<file path="config.mk">
export PLATFORM = ihp-sg13g2
export DESIGN_NAME = fp_add_arbiter
export DESIGN_NICKNAME = d
export VERILOG_FILES = /design/src/rtl/fp_arb_pkg.sv /design/src/rtl/fp_rr_arbiter.sv /design/src/rtl/fp_add_arbiter.sv
export SDC_FILE = /design/constraint.sdc
export NUM_CORES = 1
export LEC_CHECK = 0
export BUFFER_PORTS_ARGS = -buffer_cell sg13g2_buf_2
export CORE_ASPECT_RATIO = 0.9
export CORE_MARGIN = 35
export CORE_UTILIZATION = 25
export DETAILED_ROUTE_END_ITERATION = 6
export PLACE_DENSITY_LB_ADDON = 0.2
export SLEW_MARGIN = 20
export SYNTH_ARGS = -nofsm -noshare
export SYNTH_HDL_FRONTEND = slang
export SYNTH_SLANG_ARGS = --single-unit
</file>
<file path="constraint.sdc">
create_clock -name clk_x70 -period 1.5 [get_ports clk_x70]
set_input_delay 0.3 -clock clk_x70 [delete_from_list [all_inputs] [get_ports clk_x70]]
set_output_delay 0.3 -clock clk_x70 [all_outputs]
set_load 0.005 [all_outputs]
</file>
<file path="src/rtl/fp_arb_pkg.sv">
// fp_arb_pkg: shared state, tag and FP32 field definitions for the fp_add arbiter.
package fp_arb_pkg;
    localparam int SIGN_W = 1;
    localparam int EXP_W  = 8;
    localparam int MAN_W  = 23;
    localparam int FP_W   = SIGN_W + EXP_W + MAN_W;
    localparam int IDX_W  = 3;

    typedef enum logic {RUN, DRAIN} state_e;

    typedef struct packed {
        logic             valid;
        logic [IDX_W-1:0] idx;
        logic             byp;
        logic [FP_W-1:0]  byp_val;
    } tag_t;

    function automatic logic is_zero(input logic [FP_W-1:0] x);
        return x[EXP_W+MAN_W-1:0] == '0;
    endfunction
endpackage

</file>
<file path="src/rtl/fp_rr_arbiter.sv">
// fp_rr_arbiter: one-hot round-robin grant; ptr_i is the highest-priority index.
module fp_rr_arbiter
    import fp_arb_pkg::*;
#(
    parameter int N = 4
) (
    input  logic [N-1:0]     req_i,
    input  logic [IDX_W-1:0] ptr_i,
    output logic [N-1:0]     gnt_o,
    output logic [IDX_W-1:0] idx_o
);
    logic             found;
    logic [IDX_W-1:0] j;

    always_comb begin
        gnt_o = '0;
        idx_o = '0;
        found = 1'b0;
        j     = '0;
        for (int k = 0; k < N; k++) begin
            j = IDX_W'((int'(ptr_i) + k) % N);
            if (!found && req_i[j]) begin
                found    = 1'b1;
                gnt_o[j] = 1'b1;
                idx_o    = j;
            end
        end
    end
endmodule

</file>
<file path="src/rtl/fp_add_arbiter.sv">
// fp_add_arbiter: round-robin sharing of one external fp_adder among NUM_REQ requesters.
// Define FP_ARB_ZERO_BYPASS_EN to return the non-zero operand directly when one input is +/-0.
module fp_add_arbiter
    import fp_arb_pkg::*;
#(
    parameter int NUM_REQ = 4,
    parameter int ADD_LAT = 1
) (
    input  logic                    clk_x70,
    input  logic                    rst_x70,
    input  logic [NUM_REQ-1:0]      req_valid_x70,
    input  logic [FP_W*NUM_REQ-1:0] req_a_x70,
    input  logic [FP_W*NUM_REQ-1:0] req_b_x70,
    output logic [NUM_REQ-1:0]      req_ready_x70,
    input  logic                    flush_x70,
    output logic                    idle_x70,
    output logic [FP_W-1:0]         add_a_x70,
    output logic [FP_W-1:0]         add_b_x70,
    input  logic [FP_W-1:0]         add_sum_x70,
    output logic [NUM_REQ-1:0]      resp_valid_x70,
    output logic [FP_W-1:0]         resp_sum_x70
);
    state_e               state_q, state_d;
    logic [IDX_W-1:0]     ptr_q, ptr_d, gnt_idx;
    logic [NUM_REQ-1:0]   arb_req, gnt;
    tag_t                 tag_q [0:ADD_LAT];
    tag_t                 tag_d;
    logic                 busy, xfer;
    logic [FP_W-1:0]      sel_a, sel_b, add_a_q, add_b_q, resp_sum_q;
    logic [NUM_REQ-1:0]   resp_valid_q;

    assign arb_req = (state_q == RUN && !flush_x70) ? req_valid_x70 : '0;
    assign xfer    = |gnt;

    fp_rr_arbiter #(.N(NUM_REQ)) u_arb (
        .req_i (arb_req),
        .ptr_i (ptr_q),
        .gnt_o (gnt),
        .idx_o (gnt_idx)
    );

    always_comb begin
        busy = 1'b0;
        for (int k = 0; k <= ADD_LAT; k++) busy = busy | tag_q[k].valid;
    end

    always_comb begin
        state_d = flush_x70 ? DRAIN : (state_q == DRAIN && busy) ? DRAIN : RUN;
        ptr_d   = !xfer ? ptr_q : (gnt_idx == IDX_W'(NUM_REQ - 1)) ? '0 : gnt_idx + IDX_W'(1);
        sel_a   = req_a_x70[FP_W*gnt_idx +: FP_W];
        sel_b   = req_b_x70[FP_W*gnt_idx +: FP_W];
        tag_d       = '0;
        tag_d.valid = xfer;
        tag_d.idx   = gnt_idx;
`ifdef FP_ARB_ZERO_BYPASS_EN
        tag_d.byp     = is_zero(sel_a) | is_zero(sel_b);
        tag_d.byp_val = is_zero(sel_b) ? sel_a : sel_b;
`else
        tag_d.byp     = 1'b0;
        tag_d.byp_val = '0;
`endif
    end

    // The last tag stage lines up with add_sum_x70 for the operation it describes.
    always_ff @(posedge clk_x70) begin
        if (rst_x70) begin
            state_q      <= RUN;
            ptr_q        <= '0;
            add_a_q      <= '0;
            add_b_q      <= '0;
            resp_valid_q <= '0;
            resp_sum_q   <= '0;
            for (int k = 0; k <= ADD_LAT; k++) tag_q[k] <= '0;
        end else begin
            state_q <= state_d;
            ptr_q   <= ptr_d;
            if (xfer) begin
                add_a_q <= sel_a;
                add_b_q <= sel_b;
            end
            tag_q[0] <= tag_d;
            for (int k = 1; k <= ADD_LAT; k++) tag_q[k] <= tag_q[k-1];
            resp_valid_q <= tag_q[ADD_LAT].valid ? NUM_REQ'(1) << tag_q[ADD_LAT].idx : '0;
            resp_sum_q   <= !tag_q[ADD_LAT].valid ? '0 :
                            tag_q[ADD_LAT].byp ? tag_q[ADD_LAT].byp_val : add_sum_x70;
        end
    end

    assign req_ready_x70  = gnt;
    assign idle_x70       = state_q == RUN && !busy && !xfer;
    assign add_a_x70      = add_a_q;
    assign add_b_x70      = add_b_q;
    assign resp_valid_x70 = resp_valid_q;
    assign resp_sum_x70   = resp_sum_q;
endmodule

</file>
<file path="ihp-sg13g2_excerpts/config.mk">
# From ihp-sg13g2/config.mk (excerpt)
# The design's config.mk overrides what is set with ?=.
export DONT_USE_CELLS += \
sg13g2_lgcp_1 \
sg13g2_sighold \
sg13g2_slgcp_1 \
sg13g2_dfrbp_2
export MIN_ROUTING_LAYER    ?= Metal2
export MAX_ROUTING_LAYER    ?= Metal5
</file>
<file path="ihp-sg13g2_excerpts/tech.lef">
# From ihp-sg13g2/lef/sg13g2_tech.lef (excerpt)
LAYER Metal1
  TYPE ROUTING ;
  DIRECTION HORIZONTAL ;
  PITCH 0.42 ;
  WIDTH 0.16 ;
END Metal1
LAYER Metal2
  TYPE ROUTING ;
  DIRECTION VERTICAL ;
  PITCH 0.48 ;
  WIDTH 0.20 ;
END Metal2
LAYER Metal3
  TYPE ROUTING ;
  DIRECTION HORIZONTAL ;
  PITCH 0.42 ;
  WIDTH 0.20 ;
END Metal3
LAYER Metal4
  TYPE ROUTING ;
  DIRECTION VERTICAL ;
  PITCH 0.48 ;
  WIDTH 0.20 ;
END Metal4
LAYER Metal5
  TYPE ROUTING ;
  DIRECTION HORIZONTAL ;
  PITCH 0.42 ;
  WIDTH 0.20 ;
END Metal5
# From ihp-sg13g2/lef/sg13g2_stdcell.lef (excerpt)
SITE CoreSite
  CLASS CORE ;
  SIZE 0.48 BY 3.78 ;
END CoreSite
</file>
<file path="ihp-sg13g2_excerpts/setRC.tcl">
# From ihp-sg13g2/setRC.tcl (excerpt)
# kohm/um and pF/um, for estimates until the routed wires are extracted.
set_layer_rc -layer Metal2 -resistance 2.53519E-03 -capacitance 1.69121E-04
set_layer_rc -layer Metal3 -resistance 1.54329E-03 -capacitance 1.82832E-04
set_layer_rc -layer Metal4 -resistance 6.31424E-04 -capacitance 1.66454E-04
set_layer_rc -layer Metal5 -resistance 6.84051E-04 -capacitance 8.57431E-05
set_wire_rc -signal -resistance 2.07259E-03 -capacitance 1.73072E-04
set_wire_rc -clock -resistance 2.48603E-03 -capacitance 1.44812E-04
</file>
<file path="ihp-sg13g2_excerpts/cells.lib">
/* Parts of the Liberty data used for synthesis and timing (excerpt, values as in the source).
   Cells: for some kinds of gate, the type with the most total area after synthesis of the first
   run. Some cells of the worst setup path after synthesis of the first run are included. Some of
   that path's arcs have their delay table, with only the index points near the path's slews and
   loads. Further tables are examples, with their first few index points only. Everything else is
   left out. */
/* ihp-sg13g2/lib/sg13g2_stdcell_typ_1p20V_25C.lib */
library (sg13g2_stdcell_typ_1p20V_25C) {
  delay_model : table_lookup;
  capacitive_load_unit (1,pf);
  leakage_power_unit : "1pW";
  time_unit : "1ns";
  voltage_unit : "1V";
  nom_temperature : 25;
  nom_voltage : 1.2;
  operating_conditions (sg13g2_stdcell_typ_1p20V_25C) {
    process : 1;
    temperature : 25;
    voltage : 1.2;
  }
  power_lut_template (POWER_7x7ds1) {
    variable_1 : input_transition_time;
    variable_2 : total_output_net_capacitance;
  }
  lu_table_template (TIMING_DELAY_7x7ds1) {
    variable_1 : input_net_transition;
    variable_2 : total_output_net_capacitance;
  }
  power_lut_template (passive_POWER_7x1ds1) {
    variable_1 : input_transition_time;
  }
  cell (sg13g2_a221oi_1) {
    area : 14.5152;
    cell_leakage_power : 157.856;
    pin (Y) {
      direction : "output";
      function : "!((A1*A2)+(B1*B2)+C1)";
    }
    pin (A1) {
      direction : "input";
      capacitance : 0.00296655;
    }
    pin (A2) {
      direction : "input";
      capacitance : 0.00300247;
    }
    pin (B1) {
      direction : "input";
      capacitance : 0.00292453;
    }
    pin (B2) {
      direction : "input";
      capacitance : 0.00302059;
    }
    pin (C1) {
      direction : "input";
      capacitance : 0.0028559;
    }
  }
  cell (sg13g2_and3_1) {
    area : 12.7008;
    cell_leakage_power : 146.662;
    pin (X) {
      direction : "output";
      function : "(A*B*C)";
      internal_power () {
        related_pin : "C";
        rise_power (POWER_7x7ds1) {
          index_1 ("0.0186, 0.0966");
          index_2 ("0.001, 0.0234, 0.039");
          values ( \
            "0.0101013, 0.0104626, 0.0104785", \
            "0.00988273, 0.010246, 0.0102574" \
          );
        }
      }
    }
    pin (A) {
      direction : "input";
      capacitance : 0.00253572;
    }
    pin (B) {
      direction : "input";
      capacitance : 0.00251441;
    }
    pin (C) {
      direction : "input";
      capacitance : 0.00252248;
    }
  }
  cell (sg13g2_and3_2) {
    area : 12.7008;
    pin (X) {
      direction : "output";
      function : "(A*B*C)";
      timing () {
        related_pin : "A";
        timing_sense : positive_unate;
        timing_type : combinational;
        cell_rise (TIMING_DELAY_7x7ds1) {
          index_1 ("0.0186, 0.0966, 0.174");
          index_2 ("0.001, 0.0468");
          values ( \
            "0.112059, 0.200639", \
            "0.146686, 0.235933", \
            "0.174149, 0.264959" \
          );
        }
      }
    }
    pin (A) {
      direction : "input";
      capacitance : 0.00255446;
    }
    pin (B) {
      direction : "input";
      capacitance : 0.00252396;
    }
    pin (C) {
      direction : "input";
      capacitance : 0.00252784;
    }
  }
  cell (sg13g2_buf_8) {
    area : 23.5872;
    pin (X) {
      direction : "output";
      function : "A";
      timing () {
        related_pin : "A";
        timing_sense : positive_unate;
        timing_type : combinational;
        cell_rise (TIMING_DELAY_7x7ds1) {
          index_1 ("0.0186, 0.0966, 0.174");
          index_2 ("0.001, 0.1872");
          values ( \
            "0.0558704, 0.128711", \
            "0.0936785, 0.167695", \
            "0.118276, 0.194256" \
          );
        }
      }
    }
    pin (A) {
      direction : "input";
      capacitance : 0.00856578;
    }
  }
  cell (sg13g2_dfrbpq_1) {
    area : 48.9888;
    cell_leakage_power : 510.516;
    pin (Q) {
      direction : "output";
      function : "IQ";
    }
    pin (CLK) {
      direction : "input";
      capacitance : 0.00276968;
      internal_power () {
        rise_power (passive_POWER_7x1ds1) {
          index_1 ("0.0186, 0.0966");
          values ( \
            "0.0110468, 0.0106605" \
          );
        }
      }
    }
    pin (D) {
      direction : "input";
      capacitance : 0.00141962;
    }
    pin (RESET_B) {
      direction : "input";
      capacitance : 0.00508666;
    }
    ff (IQ,IQN) {
      clear : "RESET_B'";
      clocked_on : "CLK";
      next_state : "D";
    }
  }
  cell (sg13g2_mux2_1) {
    area : 18.144;
    cell_leakage_power : 246.339;
    pin (X) {
      direction : "output";
      function : "(!S*A0)+(S*A1)";
    }
    pin (A0) {
      direction : "input";
      capacitance : 0.00278055;
    }
    pin (A1) {
      direction : "input";
      capacitance : 0.00288461;
    }
    pin (S) {
      direction : "input";
      capacitance : 0.00505031;
    }
  }
  cell (sg13g2_nand2_1) {
    area : 7.2576;
    pin (Y) {
      direction : "output";
      function : "!(A*B)";
      timing () {
        related_pin : "A";
        timing_sense : negative_unate;
        timing_type : combinational;
        cell_fall (TIMING_DELAY_7x7ds1) {
          index_1 ("0.0186, 0.0966, 0.174");
          index_2 ("0.001, 0.0234, 0.039");
          values ( \
            "0.0301493, 0.124142, 0.187883", \
            "0.0529312, 0.165599, 0.230177", \
            "0.0657727, 0.201198, 0.27019" \
          );
        }
      }
    }
    pin (A) {
      direction : "input";
      capacitance : 0.00288593;
    }
    pin (B) {
      direction : "input";
      capacitance : 0.00297812;
    }
  }
  cell (sg13g2_nor4_1) {
    area : 10.8864;
    pin (Y) {
      direction : "output";
      function : "!(A+B+C+D)";
      timing () {
        related_pin : "D";
        timing_sense : negative_unate;
        timing_type : combinational;
        cell_rise (TIMING_DELAY_7x7ds1) {
          index_1 ("0.0186, 0.0966");
          index_2 ("0.001, 0.0234");
          values ( \
            "0.0712824, 0.340684", \
            "0.0957404, 0.36616" \
          );
        }
      }
    }
    pin (A) {
      direction : "input";
      capacitance : 0.00298675;
    }
    pin (B) {
      direction : "input";
      capacitance : 0.003003;
    }
    pin (C) {
      direction : "input";
      capacitance : 0.00297233;
    }
    pin (D) {
      direction : "input";
      capacitance : 0.00283259;
    }
  }
  cell (sg13g2_or4_1) {
    area : 14.5152;
    pin (X) {
      direction : "output";
      function : "(A+B+C+D)";
      timing () {
        related_pin : "D";
        timing_sense : positive_unate;
        timing_type : combinational;
        cell_rise (TIMING_DELAY_7x7ds1) {
          index_1 ("0.0186, 0.0966, 0.174");
          index_2 ("0.001, 0.0234");
          values ( \
            "0.0574762, 0.123888", \
            "0.0945454, 0.161884", \
            "0.11793, 0.186683" \
          );
        }
      }
    }
    pin (A) {
      direction : "input";
      capacitance : 0.00258785;
    }
    pin (B) {
      direction : "input";
      capacitance : 0.00249715;
    }
    pin (C) {
      direction : "input";
      capacitance : 0.00246439;
    }
    pin (D) {
      direction : "input";
      capacitance : 0.00238229;
    }
  }
}
</file>
# Use of the excerpt's cells after synthesis of the first run

Instances and area:

| cell                          | number | area of all instances (µm²) |
|---|---|---|
| dfrbpq_1                      | 109    | 5339.8 |
| and3_1                        | 258    | 3276.8 |
| a221oi_1                      | 131    | 1901.5 |
| mux2_1                        | 66     | 1197.5 |
| buf_8                         | 12     | 283.0 |
| nand2_1                       | 10     | 72.6 |
| nor4_1                        | 2      | 21.8 |
| or4_1                         | 1      | 14.5 |
| and3_2                        | 1      | 12.7 |
| types not in the excerpt (26) | 647    | 5702.7 |
| total                         | 1237   | 17822.9 |

# Cell delays on the worst setup path before layout of the first run

No wires, ideal clock.

Path kind: input to output
Arrival at the input port: 0.3000 ns

Arcs:

| cell     | timing arc | edge in and out | input slew (ns) | load (pF) | arc delay (ns) |
|---|---|---|---|---|---|
| buf_4    | A to X     | rise to rise    | 0.0000          | 0.0262    | 0.0814 |
| nor2b_1  | A to Y     | rise to fall    | 0.0424          | 0.0054    | 0.0401 |
| and2_1   | B to X     | fall to fall    | 0.0311          | 0.0030    | 0.0722 |
| a221oi_1 | B2 to Y    | fall to rise    | 0.0214          | 0.0027    | 0.1232 |
| buf_2    | A to X     | rise to rise    | 0.1032          | 0.0180    | 0.1221 |
| or4_1    | D to X     | rise to rise    | 0.0508          | 0.0026    | 0.0774 |
| and3_2   | A to X     | rise to rise    | 0.0255          | 0.0087    | 0.1301 |
| buf_8    | A to X     | rise to rise    | 0.0447          | 0.0184    | 0.0754 |
| buf_8    | A to X     | rise to rise    | 0.0240          | 0.0286    | 0.0693 |
| buf_2    | A to X     | rise to rise    | 0.0279          | 0.0312    | 0.1068 |
| nand2_1  | A to Y     | rise to fall    | 0.0738          | 0.0027    | 0.0546 |
| nor4_1   | D to Y     | fall to rise    | 0.0388          | 0.0050    | 0.1258 |

Data arrival time: 1.3783 ns
Data required time: 1.2000 ns
Setup slack: -0.1783 ns

==> run summary, run 1 <==
Vias per cell - 5.91
Worst slew pin tran - 343 ps
Synthesized cell area - 17,800 sq um
Die extent in y - 323 um
Worst Path Required - 1590 ps
Status - finished, violations left
FF-to-FF Start - ptr_q[0]$_SDFFE_PP0P_
Share of cells above drive strength 1 - 33.7%
Most common cell after layout, fill and taps aside - buf_2
Initial Util - 25.4%
Via count - 11,658
Crit-path max FO - 8
Overall Global Routing Usage - 7.68%
Worst relative slew slack - 86.3%
Hold wc startpoint - add_sum_x70[10]
Final slew viol count - 0
Max_cap viols - 0
Leading cell types in the layout, fill and taps excluded - 469 x buf_2, 257 x and3_1, 159 x buf_1
Setup TNS - -26,120 ps
Core footprint - 70,200 sq um
Crit path time final - 1900 ps
Top-area cell type share of the netlist area - 30.0%
Min-Delay Path Class - in -> reg
Post-synthesis sequential area ratio - 30.0%
I/O pins - 400
Critical Path Start - ptr_q[0]$_SDFFE_PP0P_
Combinational share of power - 56.1%
First-pass GRT wire length - 97,200 um
Post-route insts no fill - 1,972
Final HPWL DP - 59,200 um
Yosys cell types - 35
DIE AREA - 114,000 sq um
Peak VDD IR - 7.85 mV
Clock Sinks - 109
Initial antenna violation count - 0
Register share of total power - 29.7%
Iter 0 DRT Violations - 583
CTS tree - built
Vias in the first global route - 12,403
Total grt overflow - 0
Power density over cell area - 689 nW/um^2
Clock Tree Buf Depth - 2
Largest net degree at the start of global routing - 17
Crit path DAT - 1980 ps
Synth area leader - dfrbpq_1
Setup violators final - 72
Setup ws final - -399 ps
Internal power - 12.5 mW
Top cells by area, synth - dfrbpq_1 30%, and3_1 18%, a221oi_1 11%
Max-fanout violation count - 1
Clk_skew - 7.75 ps
FMAX - 0.527 GHz
Tapcells - 0
PnR Total Power - 18.4 mW
Leakage power - 2890 nW
Drt drc - 0
N_diodes - 0
Port bufs - 399
Mapped Cells - 1,237
Row count - 66
Post-route ant nets - 0
First-pass DRT Iterations - 4
Placed cells - 1,917
Syn avg cell area - 14.4 sq um
Clock group share of total power - 14.2%
Worst-path clk slew - 30 ps
Die extent in x - 351 um
Synth warnings - 1
Synthesis-to-finish area growth - 49.6%
CTS H-tree depth - 4
Final Hold Fails - 0
Cts hold-fix bufs - 0
CTS Buf Count - 17
Post-layout net count - 2,266
Period utilization - 127%
Avg WL per Cell - 35.1 um
Net switching fraction of the power - 32.2%
NetSw - 5.91 mW
RePlAce Congestion - 0.594
Startpoint Class - flip-flop
Filler cell count - 4,627
Drt total wl - 69,100 um
Crit. End Element - flip-flop
Violated checks - max-fanout violations, negative setup slack
Kind of critical path - reg -> reg
RSZ-0062 raised after global routing - true
Yosys reg bits - 109
Final Core Density - 38.0%
Clock latency on the worst-skew pair - 220 ps
Clock root buffer master - buf_16
==> flip-flops by register name, indices dropped and copies added (netlist names) <==
name / flops
add_a_x70: 32
add_b_x70: 32
state_q: 1
resp_valid_x70: 4
resp_sum_x70: 32
tag_q: 6
ptr_q: 2
==> worst max-delay path: stages (launching register included) <==
cell and delay, ps:
dfrbpq_2 240, buf_1 100, mux4_1 130, nand3b_1 190, buf_1 120, nand2b_1 90
o21ai_1 70, nor4_2 70, buf_2 100, buf_1 80, buf_8 80, a21o_2 210
buf_16 110, buf_8 80, o21ai_1 100
==> synth_stat cells (all sizes together) <==
library cell    n
nor2           11
and3          259
nor4            4
dfrbpq        109
a21oi         138
nand2          10
o21ai          70
nor2b           8
and4            1
nand3b          2
tiehi           1
nand2b          4
and2           36
a221oi        131
buf           169
inv           138
nor3            3
mux4            2
or4             1
a21o            2
or2             4
nand3           3
nand4          65
mux2           66
==> cells by family (layout without fill, tap and decap cells) <==
kind of cell	after synthesis	in the layout	share of synthesized area, %
other cells	1	109	0.0407
compound gates	341	341	21.4
buf+inv	307	934	14.4
simple gates	411	411	27.0
mux	68	68	7.15
flops	109	109	30.0
==> area by class of cell <==
type	instances	area [sq um]	share of cell area (%)
Clock buffer	17	771	2.89
Clock inverter	3	16.3	0.0612
Inverter	138	773	2.90
Multi-Input combinational cell	820	9980	37.4
Sequential cell	109	5340	20.0
Tie cell	109	791	2.97
Timing Repair Buffer	776	8990	33.7
==> final timing paths <==
kind                                 end  depth (start not counted)  slack, ps
max           add_a_x70[28]$_SDFFE_PP0P_                         14       -400
min          resp_sum_x70[10]$_SDFF_PP0_                          2        220
max reg2reg   add_a_x70[28]$_SDFFE_PP0P_                         14       -400
min reg2reg      tag_q[0][70]$_SDFF_PP0_                          1        260
==> power groups by stage <==
stage                     registers [mW]  clock network [mW]  logic [mW]
after floorplan                     5.36                   0        5.32
after global placement              5.48                   0        9.20
after detailed placement            5.49                   0        9.26
after CTS                           5.46                2.70        9.97
after global routing                5.52                2.80        11.1
final                               5.45                2.61        10.3
==> repair_timing <==
item	4_1_cts	5_1_grt
gates cloned	0	0
endpoints found under the setup margin	73	74
gates resized for setup	91	37
setup buffers	29	14
pin swaps	32	37
==> stage by stage <==
| stage | area, sq um | hold slack, ps | setup WS [ps] |
|---|---|---|---|
| 6_report | 26700 | 221 | -399 |
| 3_5_place_dp | 24600 | 254 | -585 |
| 2_1_floorplan | 18800 | 246 | -131 |
| 5_1_grt | 26700 | 172 | -534 |
| 4_1_cts | 26300 | 163 | -391 |
| 3_3_place_gp | 24500 | 252 | -473 |
==> layer usage <==
| layer | vias to the layer above | wire length, um | GRT usage [%] |
|---|---|---|---|
| Metal4 | 4 | 891 | 0.00373 |
| Metal3 | 194 | 33500 | 13.5 |
| Metal1 | 6008 | - | - |
| Metal2 | 5452 | 34600 | 17.5 |
| Metal5 | - | 157 | 0.0662 |
Note: power is estimated with default switching activity, not from simulation.
==> run 2, diff against run 1 <==
--- a/config.mk
+++ b/config.mk
@@ -14,4 +14,5 @@
 export SLEW_MARGIN = 20
 export SYNTH_ARGS = -nofsm -noshare
 export SYNTH_HDL_FRONTEND = slang
+export SYNTH_HIERARCHICAL = 1
 export SYNTH_SLANG_ARGS = --single-unit
==> run summary, run 2 <==
Status - finished, violations left
Violated checks - max-fanout violations, negative setup slack
Min-Delay Path Class - in -> reg
Clock latency on the worst-skew pair - 300 ps (+80 ps)
First-pass DRT Iterations - 4 (unchanged)
Syn avg cell area - 22.4 sq um (+56%)
Overall Global Routing Usage - 6.36% (-1.3 points)
Leading cell types in the layout, fill and taps excluded - 411 x buf_2, 111 x tiehi, 110 x dfrbpq_1
Period utilization - 120% (-6.5 points)
Drt total wl - 40,900 um (-41%)
Pre-CTS setup slack - -343 ps (+242 ps)
Max-fanout violation count - 1 (unchanged)
Die extent in x - 296 um (-16%)
Setup TNS - -8000 ps (+18,110 ps)
Final Hold Fails - 0 (unchanged)
Clock root buffer master - buf_8
Peak VDD IR - 6.88 mV (-12%)
FMAX - 0.555 GHz (+5.4%)
Placed Area - 16,200 sq um (-34%)
Clk_skew - 13.0 ps (+5.26 ps)
Drt drc - 0 (unchanged)
Share of cells above drive strength 1 - 49.3% (+16 points)
CTS H-tree depth - 4 (unchanged)
Post-route cell area - 17,900 sq um (-33%)
First-pass GRT wire length - 54,400 um (-44%)
Leakage power - 1830 nW (-37%)
Crit path DAT - 1500 ps (-480 ps)
Via count - 5,566 (-52%)
NetSw - 1.62 mW (-72%)
Internal power - 6.99 mW (-44%)
Post-route ant nets - 0 (unchanged)
CTS Buf Count - 17 (unchanged)
Area occupied by multi-input gates - 5080 sq um (-49%)
Tapcells - 0 (unchanged)
Kind of critical path - reg -> out
Filler cell count - 2,848 (-38%)
Vias per cell - 5.03 (-15%)
Final slew viol count - 0 (unchanged)
Largest net degree at the start of global routing - 17 (unchanged)
RSZ-0062 raised after global routing - true
Setup violators final - 71 (-1.4%)
Crit-path max FO - 6 (-2)
Synthesized cell area - 11,500 sq um (-36%)
Row count - 53 (-20%)
Initial antenna violation count - 0 (unchanged)
Initial Util - 25.4% (about the same)
Crit. End Element - output port
Combinational share of power - 21.4% (-35 points)
Post-layout net count - 1,402 (-38%)
Register share of total power - 49.9% (+20 points)
CTS tree - built
Setup ws final - -302 ps (+97.2 ps)
Synth warnings - 4 (+3)
Crit path time final - 1800 ps (-97.2 ps)
Max_cap viols - 0 (unchanged)
Hold WS - 142 ps (-79.5 ps)
Sequential cell area - 5440 sq um (+1.8%)
Mapped Cells - 512 (-59%)
Avg WL per Cell - 37.0 um (+5.5%)
DIE AREA - 80,800 sq um (-29%)
Core footprint - 45,200 sq um (-36%)
Final HPWL DP - 35,500 um (-40%)
Clock Tree Buf Depth - 2 (unchanged)
Total grt overflow - 0 (unchanged)
Worst-path clk slew - 30 ps (about the same)
Clock Sinks - 111 (+1.8%)
I/O pins - 400 (unchanged)
Die extent in y - 273 um (-15%)
Power density over cell area - 481 nW/um^2 (-30%)
Port bufs - 399 (unchanged)
Worst relative slew slack - 90.1% (+3.8 points)
Worst Path Required - 1200 ps (-390 ps)
Most common cell after layout, fill and taps aside - buf_2
Iter 0 DRT Violations - 185 (-68%)
Worst slew pin tran - 248 ps (-95.0 ps)
Clock group share of total power - 28.6% (+14 points)
Startpoint Class - flip-flop
RePlAce Congestion - 0.625 (+5.3%)
Synthesis-to-finish area growth - 56.0%
Vias in the first global route - 6,280 (-49%)
Net switching fraction of the power - 18.9% (-13 points)
N_diodes - 0 (unchanged)
==> run 2: worst paths after layout <==
kind | cells after the start | slack, ps | end | startpoint
min | 2 | 140 | resp_sum_x70[25]$_SDFF_PP0_ | add_sum_x70[25]
min reg2reg | 1 | 260 | tag_q[0][70]$_SDFF_PP0_ | tag_q[0][33]$_SDFF_PP0_
max | 8 | -300 | idle_x70 | state_q$_SDFF_PP0_
max reg2reg | 12 | -160 | add_a_x70[6]$_SDFFE_PP0P_ | state_q$_SDFF_PP0_
==> run 2: worst max-delay path, cell delays in order (launching register included) <==
cell and delay [ps]:
dfrbpq_2 190, nor2_2 80, and2_2 160, nand2b_1 90
a221oi_1 180, nor2_2 60, or4_1 210, nor4_2 110
buf_2 120
==> run 2: repair_timing <==
item	CTS	global route
setup buffers	19	9
setup endpoints to repair	71	72
gates resized for setup	28	67
hold buffers	0	0
pin swaps	5	1
==> run 2: final cells by class <==
type	instances	area share, %
tie cells	112	4.54
multi-input cells	282	28.4
inverters	71	2.16
repair buffers	512	30.3
clock buffers	17	4.19
flip-flops and latches	111	30.4
clock inverters	1	0.0304
==> run 2: power groups by stage <==
stage	sequential, mW	combinational [mW]	clock (mW)
global placement	4.34	1.64	0
global route	4.31	1.98	2.66
finish	4.30	1.85	2.47
detailed placement	4.34	1.64	0
floorplan	4.33	0.987	0
CTS	4.30	1.73	2.56
==> run 2: per-layer routing <==
layer / up-vias / track usage (%) / wire, um
Metal2: 2496 / 14.1 / 20600
Metal5: - / 0 / 9
Metal4: 4 / 0 / 178
Metal3: 24 / 11.6 / 20100
Metal1: 3042 / - / -
==> run 2: metrics by stage <==
stage	cells	util [%]	power [mW]
after floorplan	622	-	5.32
after global placement	1070	35.9	5.98
after detailed placement	1070	35.9	5.98
after CTS	1101	38.4	8.59
after global routing	1106	39.6	8.96
final	1106	39.6	8.61
==> run 3, diff against run 2 <==
==> constraint.sdc (replaced) <==
create_clock -name clk_x70 -period 1.72 [get_ports clk_x70]
set_input_delay 0.344 -clock clk_x70 [delete_from_list [all_inputs] [get_ports clk_x70]]
set_output_delay 0.344 -clock clk_x70 [all_outputs]
set_load 0.005 [all_outputs]
==> run summary, run 3 (synthesis gave the netlist of run 2 again) <==
Crit-path max FO - 4 (-2)
Iter 0 DRT Violations - 140 (-24%)
Most common cell after layout, fill and taps aside - buf_2
Cts hold-fix bufs - 0 (unchanged)
RR Endpoint - add_b_x70[5]$_SDFFE_PP0P_
Worst r2r path cells - 14 (+2)
Largest net degree at the start of global routing - 17 (unchanged)
Sequential cell area - 5440 sq um (unchanged)
Vias per cell - 4.96 (-1.4%)
PnR Total Power - 7.50 mW (-13%)
Clock latency on the worst-skew pair - 310 ps (about the same)
Crit. End Element - output port
Worst relative slew slack - 89.1% (-0.98 points)
Metal2 usage - 13.9% (-0.29 points)
Hold path cells - 2 (unchanged)
Drt total wl - 40,600 um (-0.69%)
CTS H-tree depth - 4 (unchanged)
Leakage power - 1830 nW (-0.35%)
Area occupied by multi-input gates - 4810 sq um (-5.3%)
DIE AREA - 80,800 sq um (unchanged)
Max-fanout violation count - 1 (unchanged)
Vias in the first global route - 6,334 (+0.86%)
FMAX - 0.545 GHz
Post-layout net count - 1,422 (+1.4%)
Worst slew pin tran - 272 ps (+24.5 ps)
Clk_skew - 8.83 ps (-4.18 ps)
Worst Path Required - 1380 ps (+180 ps)
RePlAce Congestion - 0.620 (-0.78%)
Via count - 5,585 (+0.34%)
First-pass DRT Iterations - 5 (+1)
Tapcells - 0 (unchanged)
Peak VDD IR - 4.60 mV (-33%)
Core footprint - 45,200 sq um (unchanged)
Final slew viol count - 0 (unchanged)
Port bufs - 399 (unchanged)
Min-Delay Path Class - in -> reg
Die extent in x - 296 um (unchanged)
Post-route ant nets - 0 (unchanged)
Final HPWL DP - 35,700 um (+0.54%)
Max_cap viols - 0 (unchanged)
Initial antenna violation count - 0 (unchanged)
Setup violators final - 9 (-87%)
Post-route cell area - 18,000 sq um (+0.49%)
Die extent in y - 273 um (unchanged)
CTS Buf Count - 17 (unchanged)
Clock Sinks - 111 (unchanged)
FF-to-FF Start - state_q$_SDFF_PP0_
Hold wc startpoint - add_sum_x70[17]
Hold Path End - resp_sum_x70[17]$_SDFF_PP0_
Crit path time final - 1840 ps
RSZ-0062 raised after global routing - true
Avg WL per Cell - 36.1 um (-2.5%)
Setup ws final - -115 ps (+187 ps)
Synthesis-to-finish area growth - 56.7%
Total grt overflow - 0 (unchanged)
Overall Global Routing Usage - 6.37% (about the same)
Share of cells above drive strength 1 - 46.0% (-3.3 points)
Leading cell types in the layout, fill and taps excluded - 420 x buf_2, 111 x tiehi, 110 x dfrbpq_1
GR Util Metal4 - 0% (unchanged)
R2R setup slack - -10 ps (+150 ps)
Violated checks - max-fanout violations, negative setup slack
Crit path DAT - 1490 ps (about the same)
Row count - 53 (unchanged)
Filler cell count - 2,857 (+0.32%)
Power density over cell area - 417 nW/um^2 (-13%)
Placed Area - 16,500 sq um (+2.0%)
Period utilization - 107%
Clock Tree Buf Depth - 2 (unchanged)
N_diodes - 0 (unchanged)
Initial Util - 25.4% (unchanged)
Kind of critical path - reg -> out
Final Hold Fails - 0 (unchanged)
Clock root buffer master - buf_8
Worst-path clk slew - 30 ps (about the same)
Drt drc - 0 (unchanged)
Global routing's busiest layer - Metal2
First-pass GRT wire length - 54,700 um (+0.58%)
Grt Metal3 use - 11.8% (+0.23 points)
I/O pins - 400 (unchanged)
Startpoint Class - flip-flop
CTS tree - built
Status - finished, violations left
run 3: final cells by class:
cell class | count | area share (%)
tie | 112 | 4.52
clock buffer | 17 | 4.17
timing repair buffer | 532 | 32.1
inverter | 71 | 2.17
sequential | 111 | 30.3
multi-input combinational | 282 | 26.8
clock inverter | 1 | 0.0303
run 3: worst max-delay path by stage:
stage / startpoint / to / slack, ps / depth (start not counted)
floorplan: flush_x70 / idle_x70 / 10 / 9
global placement: flush_x70 / add_a_x70[6]$_SDFFE_PP0P_ / -140 / 12
detailed placement: flush_x70 / add_a_x70[6]$_SDFFE_PP0P_ / -200 / 11
CTS: state_q$_SDFF_PP0_ / idle_x70 / -180 / 8
global route: state_q$_SDFF_PP0_ / idle_x70 / -270 / 8
finish: state_q$_SDFF_PP0_ / idle_x70 / -120 / 9
run 3: timing repair:
item                                    4_1_cts  5_1_grt
cloned                                        0        0
gates resized for setup                       8       52
endpoints found under the setup margin       16       69
setup buffers                                10       16
pin swaps                                     4        4
run 3: power by group:
group	internal [mW]	switching [mW]	total, mW
Combinational	1.00	0.589	1.59
Clock	1.39	0.754	2.15
Sequential	3.70	0.0502	3.75
run 3: routing by layer:
metal | vias up | part of all wire [%] | routed length, um
Metal5 | - | 0 | 0
Metal4 | 0 | 0.16 | 63
Metal3 | 16 | 50 | 20200
Metal2 | 2473 | 50 | 20300
Metal1 | 3096 | - | -
run 3: worst max-delay path: stages (launching register included):
cell	delay, ps
dfrbpq_2	190
nor2_2	80
and2_2	140
buf_2	90
buf_1	70
o21ai_1	60
nor2b_1	100
or4_1	240
nor4_2	100
buf_2	120
run 3: through the flow:
stage / util [%] / cells / worst slack, ps / hold slack, ps / setup TNS [ps]
after floorplan: - / 622 / 10.3 / 246 / 0
after global placement: 36.6 / 1082 / -135 / 248 / -6730
after detailed placement: 36.6 / 1082 / -202 / 250 / -10510
after CTS: 38.5 / 1110 / -176 / 136 / -213
after global routing: 39.8 / 1126 / -271 / 126 / -9570
final: 39.8 / 1126 / -115 / 184 / -209
